$ cat src/rtl/controlador_barrido.sv
// controlador_barrido: 8-digit 7-segment scan sequencer with blanking, PWM brightness and frame-synchronous double buffering.
// Optional leading-zero suppression is enabled by defining SUPRIMIR_CEROS_EN.
module controlador_barrido #(
    parameter int DIV_TICK  = 100000,
    parameter int BLANK_CYC = 16,
    parameter int N_DIG     = 8
) (
    input  logic        clk,
    input  logic        rst,
    input  logic [31:0] datos_in,
    input  logic        cargar,
    input  logic [7:0]  habilitar_dig,
    input  logic [2:0]  brillo,
    output logic [7:0]  anodo,
    output logic [3:0]  digito,
    output logic [2:0]  indice,
    output logic        fin_cuadro,
    output logic        pendiente
);
    localparam int CW = $clog2(DIV_TICK);
    localparam logic [CW-1:0] LAST = CW'(DIV_TICK - 1);
    localparam logic [CW-1:0] STEP = CW'((DIV_TICK - BLANK_CYC) >> 3);
    localparam logic [2:0] IDX_LAST = 3'(N_DIG - 1);

    typedef enum logic [1:0] {S_BLANK, S_ON, S_OFF} estado_t;

    estado_t        state_q, state_d;
    logic [CW-1:0]  cnt_q, cnt_d, on_end;
    logic [2:0]     idx_q, idx_d, brillo_q, brillo_d;
    logic [7:0]     anodo_q, anodo_d;
    logic [3:0]     digito_q, digito_d;
    logic           fin_q, fin_d, pend_q, pend_d, wrap, xfer, vis;
    logic [31:0]    act_q, act_d, sh_q, sh_d;

`ifdef SUPRIMIR_CEROS_EN
    logic [7:0] mask_q, mask_d, elig;
    logic       nz;
    // A digit is eligible if it or any more significant nibble is nonzero; digit 0 always is.
    always_comb begin
        nz = 1'b0;
        elig = 8'h01;
        for (int i = 7; i >= 1; i--) begin
            nz = nz | (sh_q[4*i +: 4] != 4'd0);
            elig[i] = nz;
        end
        mask_d = xfer ? elig : mask_q;
    end
    always_ff @(posedge clk)
        mask_q <= rst ? 8'h01 : mask_d;
    assign vis = habilitar_dig[idx_d] & mask_q[idx_d];
`else
    assign vis = habilitar_dig[idx_d];
`endif

    always_ff @(posedge clk) begin
        if (rst) begin
            state_q  <= S_BLANK;
            cnt_q    <= '0;
            idx_q    <= '0;
            brillo_q <= '0;
            anodo_q  <= 8'hFF;
            digito_q <= '0;
            fin_q    <= 1'b0;
            pend_q   <= 1'b0;
            act_q    <= '0;
            sh_q     <= '0;
        end else begin
            state_q  <= state_d;
            cnt_q    <= cnt_d;
            idx_q    <= idx_d;
            brillo_q <= brillo_d;
            anodo_q  <= anodo_d;
            digito_q <= digito_d;
            fin_q    <= fin_d;
            pend_q   <= pend_d;
            act_q    <= act_d;
            sh_q     <= sh_d;
        end
    end

    // Outputs are computed from next-state values so the registered anodes line up with cnt.
    always_comb begin
        wrap     = cnt_q == LAST;
        cnt_d    = wrap ? '0 : cnt_q + 1'b1;
        idx_d    = wrap ? ((idx_q == IDX_LAST) ? 3'd0 : idx_q + 3'd1) : idx_q;
        brillo_d = (cnt_q == '0) ? brillo : brillo_q;
        digito_d = (cnt_q == '0) ? act_q[4*idx_q +: 4] : digito_q;
        on_end   = CW'(BLANK_CYC - 1) + STEP * (CW'(brillo_q) + CW'(1));
        state_d  = (state_q == S_BLANK) ? ((cnt_q == CW'(BLANK_CYC - 1)) ? S_ON : S_BLANK)
                 : wrap ? S_BLANK
                 : (state_q == S_ON && cnt_q == on_end) ? S_OFF : state_q;
        anodo_d  = (state_d == S_ON && vis) ? ~(8'd1 << idx_d) : 8'hFF;
        fin_d    = (cnt_d == LAST) && (idx_d == IDX_LAST);
        xfer     = fin_q & pend_q;
        act_d    = xfer ? sh_q : act_q;
        sh_d     = cargar ? datos_in : sh_q;
        pend_d   = cargar | (pend_q & ~fin_q);
    end

    assign anodo      = anodo_q;
    assign digito     = digito_q;
    assign indice     = idx_q;
    assign fin_cuadro = fin_q;
    assign pendiente  = pend_q;
endmodule

$ cat config.mk
export PLATFORM = ihp-sg13g2
export DESIGN_NAME = controlador_barrido
export DESIGN_NICKNAME = d
export VERILOG_FILES = /design/src/rtl/controlador_barrido.sv
export SDC_FILE = /design/constraint.sdc
export NUM_CORES = 1
export LEC_CHECK = 0
export ABC_AREA = 1
export BUFFER_PORTS_ARGS = -buffer_cell sg13g2_buf_2
export CAP_MARGIN = 30
export CORE_AREA = 18 18 143 146
export CTS_BUF_LIST = sg13g2_buf_8
export DETAILED_ROUTE_END_ITERATION = 8
export DIE_AREA = 0 0 161 164
export GPL_TIMING_DRIVEN = 0
export PLACE_DENSITY = 0.83
export SYNTH_ARGS = -nofsm -noshare
export SYNTH_HDL_FRONTEND = slang
export SYNTH_SLANG_ARGS = --single-unit
$ cat constraint.sdc
create_clock -name clk -period 2.9 [get_ports clk]
set_input_delay 0.145 -clock clk [delete_from_list [all_inputs] [get_ports clk]]
set_output_delay 0.145 -clock clk [all_outputs]
set_load 0.01 [all_outputs]
==> run metrics, run 1 <==
clock-pin slew on the worst setup and hold paths 0.03 ns; IO buf count 60; minimum clock period 1.73 ns; nets@finish 847; CTS tree built; sequential area share after synthesis 55.4%; # setup viols final 0; internal power 2.44 mW; post-route DRC violation count 0; mapped cell area 9110 um2; worst path required time 2.99 ns; arrival time at the worst endpoint 1.81 ns; worst-skew pair later-pin latency 0.23 ns; Synth Instances 593; Mapped Avg Cell Area 15.4 um2; Synth Warn # 1; Total Wirelength 17200 um; maximum vdd ir drop 0.00607 V; Hold Path Class input pin to register; Clock Skew 0.00697 ns; simple logic cell fraction of the synthesized area 16.6%; Synth Register Bits 103; Vert. Die Dim 164 um; CP endpoint kind register; Pleak 326 nW; fin util 71.2%; Vias 4390; multiplexer share of the synthesized area 0%; Setup Fix Bufs, Post-CTS 0; # resized after CTS 0; CTS Sinks 103; Die W 161 um; DP Area 10600 um2; switching part of the total 15.7%; layout cell share with drive strength beyond 1 11.9%; combinational cell fraction of total power 5.2%; vias in the first global route 4292; Final Cell Area 11000 um2; CP Class register to register; max cap viols 0; Routed Antenna Nets 0; PnR Total Power 2.90 mW; drt pass-1 iters 5; Compound-Gate Fraction of Synth Area 18.1%; Layout Cells excl Fill 808; clock power share 27.0%; main combinational cell family by area after synthesis compound AO/OA/AOI/OAI gates; CTS max path bufs 2; P per Cell Area 262 nW/um2; CTS Hold Buffers Added 0; Critical Path Fanout Max 8; sequential fraction of design power 67.8%; RD Place Congestion 0.539; number of tapcells 0; post-synth cell types 25; Worst Tran Pin Value 0.292 ns; max-slew violation count 0; P_sw 455 uW; DRT iter0 DRCs 348; Vias/cell 5.43; Fmax 580 MHz; failing checks fanout limit; pins over their fanout limit 1; H-tree levels 4; Area Growth Syn to Fin 21.2%; WL per Instance 21.3 um; period utilisation layout 59.5%; All-Layer GR Usage 9.13%; IO Pins 63; Max-slew headroom 88.4%; worst setup margin 1.17 ns; CTS buffer count 17; outcome finished with violations; WHS 0.0827 ns; dpl hpwl 13800 um; row cnt 33; Diodes inserted 0; Placed Cells 782; initial core utilization 58.8%; DIE AREA 26400 um2; Core Area 15500 um2; clk root buf buf_8; RSZ-0062 raised after global routing no; startpoint types register; first-pass GRT wire length 27400 um; synthesized-area fraction occupied by xor and xnor cells 2.07%; setup TNS 0 ns; GRT Residual Overflow 0; dpl ws 1.24 ns; initial antenna violation count 0; Final Hold Fails 0; largest net degree at the start of global routing 17
-- Yosys cell counts --
library cell    n  area (um2)
a21oi_1        88         798
a22oi_1         4        43.4
and2_1          3        27.2
and3_1          2        25.4
buf_1          35         254
buf_2           2        18.1
buf_4           1        14.5
dfrbpq_1      103        5050
inv_1          78         425
nand2_1        50         363
nand2_2         7        76.2
nand2b_1        3        27.2
nand3_1        16         145
nand4_1        13         142
nor2_1         54         392
nor2_2          6        65.3
nor2b_1         7        63.5
nor2b_2         1        12.7
nor3_1         12         109
nor3_2          2        32.7
nor4_1          2        21.8
o21ai_1        89         807
or2_1           1        9.07
tiehi           1        7.26
xnor2_1        13         189
-- routing by layer --
metal | wire length [um] | GRT usage (%)
Metal5 | 32 | 0
Metal4 | 1050 | 0.635
Metal3 | 7070 | 12.8
Metal2 | 9030 | 24.7
-- registers in the layout (all words and copies together), names as in the netlist --
signal	count
digito	4
anodo	8
pendiente	1
brillo_q	3
cnt_q	17
state_q	2
fin_cuadro	1
indice	3
sh_q	32
act_q	32
-- worst max-delay path: stages (launching register included) --
cell	delay, ns
dfrbpq_1	0.25
nand2_2	0.09
nor2_2	0.14
nand2_1	0.09
nor2_2	0.11
nand2_2	0.08
nand2_1	0.08
nand3_1	0.18
inv_1	0.11
nand2_1	0.07
nand2_1	0.05
nor2_1	0.05
nor2_2	0.14
nand4_1	0.13
-- area by class of cell --
type	instances	area [um2]
plain buffers	38	287
clock buffers	17	401
clock inverters	9	49.0
fillers	781	4460
inverters	78	425
multi-input cells	373	3350
flip-flops and latches	103	5050
tie cells	103	748
repair buffers	87	740
-- cells in the final DEF, fill, tap and decap left out, drive strengths merged --
cell    count
a22oi       4
nor2b       8
dfrbpq    103
inv        87
nand3      16
buf       142
tiehi     103
nor3       14
and3        2
and2        3
nand2      57
nand4      13
or2         1
nor4        2
nand2b      3
a21oi      88
o21ai      89
nor2       60
xnor2      13
-- kinds of logic (layout without fill, tap and decap cells) --
kind of cell	count (synthesis)	count (layout)
flip-flops	103	103
buffers and inverters	116	229
XOR/XNOR	13	13
other	1	103
AO/OA/AOI/OAI	181	181
AND/OR/NAND/NOR	179	179
-- path summary, 6_finish.rpt --
path | startpoint | end | slack, ns | depth (start not counted)
worst max-delay path | cnt_q[2] | anodo[3] | 1.17 | 13
worst min-delay path | datos_in[10] | sh_q[10] | 0.08 | 3
worst max register to register | cnt_q[2] | anodo[3] | 1.17 | 13
worst min register to register | act_q[13] | act_q[13] | 0.29 | 2
-- power by group through the flow --
stage	sequential (mW)	clock [mW]	combinational (mW)
after floorplan	1.98	0	0.0920
after global placement	1.98	0	0.135
after detailed placement	1.98	0	0.147
after CTS	1.97	0.794	0.148
after global routing	1.97	0.847	0.171
final	1.97	0.781	0.151
Note: power is estimated with default switching activity, not from simulation.
==> inputs of run 2 (changes only) <==
--- a/config.mk
+++ b/config.mk
@@ -8,12 +8,12 @@
 export ABC_AREA = 1
 export BUFFER_PORTS_ARGS = -buffer_cell sg13g2_buf_2
 export CAP_MARGIN = 30
-export CORE_AREA = 18 18 143 146
+export CORE_AREA = 18 18 144 147
 export CTS_BUF_LIST = sg13g2_buf_8
 export DETAILED_ROUTE_END_ITERATION = 8
-export DIE_AREA = 0 0 161 164
+export DIE_AREA = 0 0 162 165
 export GPL_TIMING_DRIVEN = 0
-export PLACE_DENSITY = 0.83
+export PLACE_DENSITY = 0.82
 export SYNTH_ARGS = -nofsm -noshare
 export SYNTH_HDL_FRONTEND = slang
 export SYNTH_SLANG_ARGS = --single-unit
==> constraint.sdc (replaced) <==
create_clock -name clk -period 1.8 [get_ports clk]
set_input_delay 0.09 -clock clk [delete_from_list [all_inputs] [get_ports clk]]
set_output_delay 0.09 -clock clk [all_outputs]
set_load 0.01 [all_outputs]
==> run 2 against run 1 <==
The run still ends with fanout limit unresolved. Sequential cell count stayed put. Clock power is 60% higher. Critical path depth is 1 lower. First-iteration DRC count is 16% lower. Sequential power is 61% higher. Design area is 0.33% higher. Setup slack worse by 1.0 ns. Clock-buffer cell count stayed put. Clock skew is 0.0013 ns lower. Final cell count is 0.37% higher. Via count is 2.2% higher. Largest power group unchanged.
==> run metrics, run 2 (synthesized netlist as in run 1, its figures left out) <==
critical path cell sequence nand2_2 -> nor2_2 -> nand3_1 -> buf_4 -> nor3_2 -> nand2_2 -> nor2_2 -> nand3_1 -> nor2_2 -> nand3_1 -> xnor2_1 -> nor2_2; WHS Path Cells 3 (unchanged); Reg2Reg Depth 12 (-1); sequential fraction of design power 67.9% (about the same); Area Growth Syn to Fin 21.6%; fin util 70.6% (-0.58 points); WHS Endpoint sh_q[12]; Final Hold Fails 0 (unchanged); All-Layer GR Usage 8.95% (-0.17 points); CP max stage delay 0.23 ns (-0.02 ns); Total Wirelength 17100 um (-0.68%); failing checks fanout limit; Critical Path Fanout Max 5 (-3); IO buf count 60 (unchanged); Die W 162 um (+0.62%); Pleak 342 nW (+5.0%); CP Buf/Inv Count 1 (unchanged); CP Class register to register; Worst Tran Pin Value 0.219 ns (-0.0723 ns); Core Area 15700 um2 (+1.2%); nets@finish 850 (+0.35%); Hold Path Class input pin to register; hold path startpoint datos_in[12]; DRT iter0 DRCs 291 (-16%); switching part of the total 15.6% (-0.14 points); top flop regs act_q: 32 flops, sh_q: 32 flops, cnt_q: 17 flops; arrival time at the worst endpoint 1.76 ns (-0.05 ns); H-tree levels 4 (unchanged); max cap viols 0 (unchanged); Vert. Die Dim 165 um (+0.61%); Vias 4485 (+2.2%); Reg-to-Reg Start cnt_q[1]; max-slew violation count 0 (unchanged); worst path required time 1.91 ns (-1.08 ns); Clock Skew 0.00565 ns (-0.00132 ns); largest net degree at the start of global routing 17 (unchanged); Routed Antenna Nets 0 (unchanged); flop-to-flop setup slack 0.15 ns (-1.03 ns); DIE AREA 26700 um2 (+1.2%); dpl hpwl 13800 um (-0.25%); Crit path top cell by count nor2_2; most frequent cells in the layout tiehi, dfrbpq_1, o21ai_1; Fmax 605 MHz (+4.4%); CTS tree built; pins over their fanout limit 1 (unchanged); top sig layer Metal5; CTS max path bufs 2 (unchanged); RD Place Congestion 0.529 (-1.9%); Metal4 wire length 1020 um (-2.6%); post-route DRC violation count 0 (unchanged); drt pass-1 iters 4 (-1); CTS buffer count 17 (unchanged); GRT Residual Overflow 0 (unchanged); CP max stage cell dfrbpq_1; CP endpoint kind register; vias in the first global route 4462 (+4.0%); startpoint types register; Diodes inserted 0 (unchanged); layout cell share with drive strength beyond 1 12.2% (+0.33 points); # setup viols final 0 (unchanged); row cnt 33 (unchanged); P_sw 725 uW (+59%); CTS Sinks 103 (unchanged); internal power 3.94 mW (+61%); combinational cell fraction of total power 5.2% (about the same); period utilisation layout 91.8% (+32 points); minimum clock period 1.65 ns (-0.0733 ns); delay-heaviest family, CP simple AND/OR/NAND/NOR gates; FF-to-FF End cnt_q[16]; Max-slew headroom 91.2% (+2.9 points); routed length on Metal3 7200 um (+1.8%); worst-skew pair later-pin latency 0.23 ns (about the same); clock power share 26.9% (about the same); clk root buf buf_8; PnR Total Power 4.66 mW (+61%); initial core utilization 58.1% (-0.67 points); initial antenna violation count 0 (unchanged); Vias/cell 5.53 (+1.8%); WL Metal2 8840 um (-2.1%); first-pass GRT wire length 27300 um (-0.45%); number of tapcells 0 (unchanged); P per Cell Area 421 nW/um2 (+60%); outcome finished with violations; IO Pins 63 (unchanged); commonest non-fill, non-tap cell in the layout tiehi; maximum vdd ir drop 0.00941 V (+55%); clock-pin slew on the worst setup and hold paths 0.03 ns (about the same); WL per Instance 21.1 um (-1.0%)
## run 2: cell types whose count changed in the layout (fill, tap and decap cells not counted)
| cell | change |
|---|---|
| buf_1 | +3 |
| dfrbpq_1 | -2 |
| dfrbpq_2 | +2 |
| nor4_1 | -1 |
| nor4_2 | +1 |
## run 2: timing repair
action / 4_1_cts / 5_1_grt
endpoints found under the setup margin: 0 / 11
resized for setup: 0 / 3
setup buffers: 0 / 3
hold buffers: 0 / 0
## run 2: area by class of cell
type,count,area [um2]
Buffer,38,287
Clock buffer,17,401
Clock inverter,9,49.0
Fill cell,761,4610
Inverter,78,425
Multi-Input combinational cell,373,3360
Sequential cell,103,5050
Tie cell,103,748
Timing Repair Buffer,90,762
## run 2: layer usage
layer,global-route usage [%],vias to the layer above
Metal1,-,2358
Metal2,23.7,1977
Metal3,13.2,147
Metal5,0,-
Metal4,0.295,3
## run 2: worst max path at each step
| stage | startpoint | endpoint | depth (start not counted) |
|---|---|---|---|
| 2_1_floorplan | cnt_q[1] | cnt_q[16] | 12 |
| 5_1_grt | cnt_q[1] | fin_cuadro | 13 |
| 4_1_cts | cnt_q[0] | cnt_q[16] | 12 |
| 3_3_place_gp | cnt_q[0] | cnt_q[16] | 12 |
| 3_5_place_dp | cnt_q[2] | anodo[3] | 13 |
| 6_report | cnt_q[1] | cnt_q[16] | 12 |
## run 2: per-stage QoR
step                hold slack (ns)  cell area [um2]  worst slack (ns)  TNS, ns  instances
floorplan                     0.194             9850             0.378        0        695
global placement              0.260            10400             0.179        0        755
detailed placement            0.263            10600             0.141        0        782
CTS                          0.0129            11000             0.123        0        808
global route                0.00617            11100           -0.0206  -0.0206        811
finish                       0.0249            11100             0.148        0        811
## run 2: power groups by stage
| stage | Combinational (mW) | Clock (mW) | Sequential (mW) |
|---|---|---|---|
| after floorplan | 0.148 | 0 | 3.19 |
| after global placement | 0.218 | 0 | 3.20 |
| after detailed placement | 0.235 | 0 | 3.20 |
| after CTS | 0.237 | 1.27 | 3.17 |
| after global routing | 0.275 | 1.35 | 3.17 |
| final | 0.242 | 1.25 | 3.17 |
## run 2: worst reg2reg max path, stage by stage (launching register included)
cell and delay (ns):
dfrbpq_1 0.23, nand2_2 0.09, nor2_2 0.11, nand3_1 0.09, buf_4 0.10, nor3_2 0.13
nand2_2 0.09, nor2_2 0.09, nand3_1 0.16, nor2_2 0.11, nand3_1 0.13, xnor2_1 0.15
nor2_2 0.06
==> inputs of run 3 (changes only) <==
==> config.mk (replaced) <==
export PLATFORM = ihp-sg13g2
export DESIGN_NAME = controlador_barrido
export DESIGN_NICKNAME = d
export VERILOG_FILES = /design/src/rtl/controlador_barrido.sv
export SDC_FILE = /design/constraint.sdc
export NUM_CORES = 1
export LEC_CHECK = 0
export ABC_AREA = 0
export BUFFER_PORTS_ARGS = -buffer_cell sg13g2_buf_2
export CAP_MARGIN = 30
export CORE_AREA = 18 18 148 151
export CTS_BUF_LIST = sg13g2_buf_8
export DETAILED_ROUTE_END_ITERATION = 8
export DIE_AREA = 0 0 166 169
export GPL_TIMING_DRIVEN = 0
export HOLD_SLACK_MARGIN = 0.15
export PLACE_DENSITY = 0.83
export SYNTH_ARGS = -nofsm -noshare
export SYNTH_HDL_FRONTEND = slang
export SYNTH_SLANG_ARGS = --single-unit
==> constraint.sdc (replaced) <==
create_clock -name clk -period 1.8 [get_ports clk]
set_input_delay 0.36 -clock clk [delete_from_list [all_inputs] [get_ports clk]]
set_output_delay 0.36 -clock clk [all_outputs]
set_load 0.01 [all_outputs]
==> run 3 against run 2 <==
The flow still finishes with violations (fanout limit). Global-route usage is 0.58 points higher. Critical path depth shrank 2. Clock skew is 0.0045 ns higher. Sequential share of layout area is 3.4 points lower. Critical path type unchanged. Highest routed layer unchanged.
==> run metrics, run 3 <==
IO buf count 60 (unchanged); Mapped Avg Cell Area 16.8 um2 (+9.6%); RD Place Congestion 0.495 (-6.4%); pins over their fanout limit 1 (unchanged); CP endpoint kind register; Pleak 361 nW (+5.6%); most frequent cells in the layout nand2_1, dfrbpq_1, tiehi; dpl hpwl 15200 um (+10%); Max-slew headroom 90.5% (-0.74 points); Diodes inserted 0 (unchanged); sequential area share after synthesis 50.9% (-4.5 points); CTS buffer count 17 (unchanged); dpl ws 0.0585 ns (-0.0827 ns); Hold Path Class register to register; register area 5050 um2 (about the same); Die W 166 um (+2.5%); Core Area 16700 um2 (+6.2%); largest net degree at the start of global routing 17 (unchanged); P per Cell Area 393 nW/um2 (-6.5%); hold path startpoint sh_q[3]; drt pass-1 iters 4 (unchanged); # setup viols final 0 (unchanged); Routed Antenna Nets 0 (unchanged); maximum vdd ir drop 0.00628 V (-33%); nets@finish 856 (+0.71%); Synth Register Bits 103 (unchanged); startpoint types register; Crit path top cell by count buf_1; CP max stage delay 0.22 ns (about the same); DRT iter0 DRCs 275 (-5.5%); area of the multi-input gates 4190 um2 (+25%); worst setup margin 0.126 ns (-0.0223 ns); delay-heaviest family, CP simple AND/OR/NAND/NOR gates; # fillers 772 (+1.4%); setup TNS 0 ns (unchanged); PnR Total Power 4.70 mW (+0.89%); cell taking the most area after synthesis dfrbpq_1; Synth Instances 589 (-0.67%); Vias/cell 5.74 (+3.8%); minimum clock period 1.67 ns (+0.0223 ns); top-count cell post-synth nand2_1; synth cell count leaders nand2_1, dfrbpq_1, a21oi_1, nand2b_1, nor2_1; Area Growth Syn to Fin 20.5%; Vert. Die Dim 169 um (+2.4%); clk root buf buf_8; Final Hold Fails 0 (unchanged); clock-pin slew on the worst setup and hold paths 0.04 ns (about the same); Reg-to-Reg Start cnt_q[5]; CTS tree built; worst-skew pair later-pin latency 0.23 ns (about the same); Critical Path Fanout Max 8 (+3); critical path cell sequence buf_8 -> buf_1 -> nor4_2 -> nand2_2 -> nor3_2 -> buf_1 -> buf_1 -> nand2_1 -> o21ai_1 -> nor2_1; DP Area 11500 um2 (+8.2%); beginning of the critical path cnt_q[5]; CP Buf/Inv Count 4 (+3); post-route DRC violation count 0 (unchanged); top area cells in the synthesized netlist dfrbpq_1, nand2_1, a21oi_1; Clock Skew 0.0102 ns (+0.00455 ns); row cnt 34 (+3.0%); fin util 71.8% (+1.2 points); max cap viols 0 (unchanged); max-slew violation count 0 (unchanged); DIE AREA 28100 um2 (+5.0%); post-synth cell types 37 (+48%); Placed Cells 787 (+0.64%); number of tapcells 0 (unchanged); Final Cell Area 12000 um2 (+7.9%); arrival time at the worst endpoint 1.79 ns (+0.03 ns); CTS max path bufs 2 (unchanged); mapped cell area 9920 um2 (+8.8%); vias in the first global route 4698 (+5.3%); Total Wirelength 19200 um (+13%); predominant post-synthesis flop cell dfrbpq_1; initial core utilization 59.6% (+1.5 points); CTS Sinks 103 (unchanged); outcome finished with violations; WL per Instance 23.5 um (+12%); WHS 0.292 ns (+0.267 ns); CP Class register to register; Worst Tran Pin Value 0.238 ns (+0.0186 ns); worst path required time 1.91 ns (about the same); GRT Residual Overflow 0 (unchanged); Synth Warn # 1 (unchanged); IO Pins 63 (unchanged); commonest non-fill, non-tap cell in the layout nand2_1; Fmax 597 MHz (-1.3%); CP max stage cell nor4_2; initial antenna violation count 0 (unchanged); failing checks fanout limit; layout cell share with drive strength beyond 1 13.5% (+1.3 points); first-pass GRT wire length 30500 um (+12%); Layout Cells excl Fill 817 (+0.74%); period utilisation layout 93.0% (+1.2 points); Vias 4691 (+4.6%); top flop regs act_q: 32 flops, sh_q: 32 flops, cnt_q: 17 flops; Synth top area share 50.9% (-4.5 points); All-Layer GR Usage 9.53% (+0.58 points); CTS Hold Buffers Added 0 (unchanged); H-tree levels 4 (unchanged)
==> run 3: cell count changes after synthesis, sizes merged, moves of 7 or more <==
cell / previous run / this run
o21ai: 89 / 14
nand2: 57 / 127
inv: 78 / 11
nand2b: 3 / 38
nor2: 60 / 39
buf: 38 / 51
xor2: 0 / 13
a21oi: 88 / 80
mux4: 0 / 8
nor4: 2 / 9
==> run 3: layer usage <==
metal	up-vias	share of wire, %	wire length [um]	GRT usage, %
Metal1	2418	-	-	-
Metal3	194	38	7240	12.6
Metal5	-	0.31	59	0
Metal4	11	6.1	1170	0.312
Metal2	2068	56	10700	27.3
==> run 3: worst register-to-register path: stages (launching register included) <==
cell	delay [ns]
dfrbpq_1	0.18
buf_8	0.08
buf_1	0.14
nor4_2	0.22
nand2_2	0.18
nor3_2	0.20
buf_1	0.15
buf_1	0.20
nand2_1	0.09
o21ai_1	0.06
nor2_1	0.05
==> run 3: layout make-up <==
type / count / area share (%)
buffer: 51 / 5.24
clock buffer: 17 / 3.35
clock inverter: 9 / 0.410
inverter: 11 / 0.501
multi-input combinational: 423 / 35.0
sequential: 103 / 42.2
tie: 103 / 6.25
timing repair buffer: 100 / 7.03
==> run 3: cells by family after synthesis <==
family          count (synthesis)  synth area share, %
mux                            14                 4.17
simple gates                  281                 24.6
other cells                     1               0.0732
xor+xnor                       25                 3.66
compound gates                103                 9.71
flops                         103                 50.9
buf+inv                        62                 6.91
==> run 3: worst paths after layout <==
| path | end | cells after the start | slack, ns |
|---|---|---|---|
| worst max-delay path | digito[2] | 10 | 0.13 |
| worst min-delay path | act_q[3] | 2 | 0.29 |
| worst max register to register | digito[2] | 10 | 0.13 |
| worst min register to register | act_q[3] | 2 | 0.29 |
==> run 3: power breakdown <==
group	switching (mW)	internal, mW
clock network	0.576	0.704
logic	0.149	0.113
registers	0.0220	3.14
total	0.748	3.96
==> run 3: repair_timing <==
action,4_1_cts,5_1_grt
setup buffers,0,4
endpoints found under the setup margin,0,12
gates resized for setup,0,4
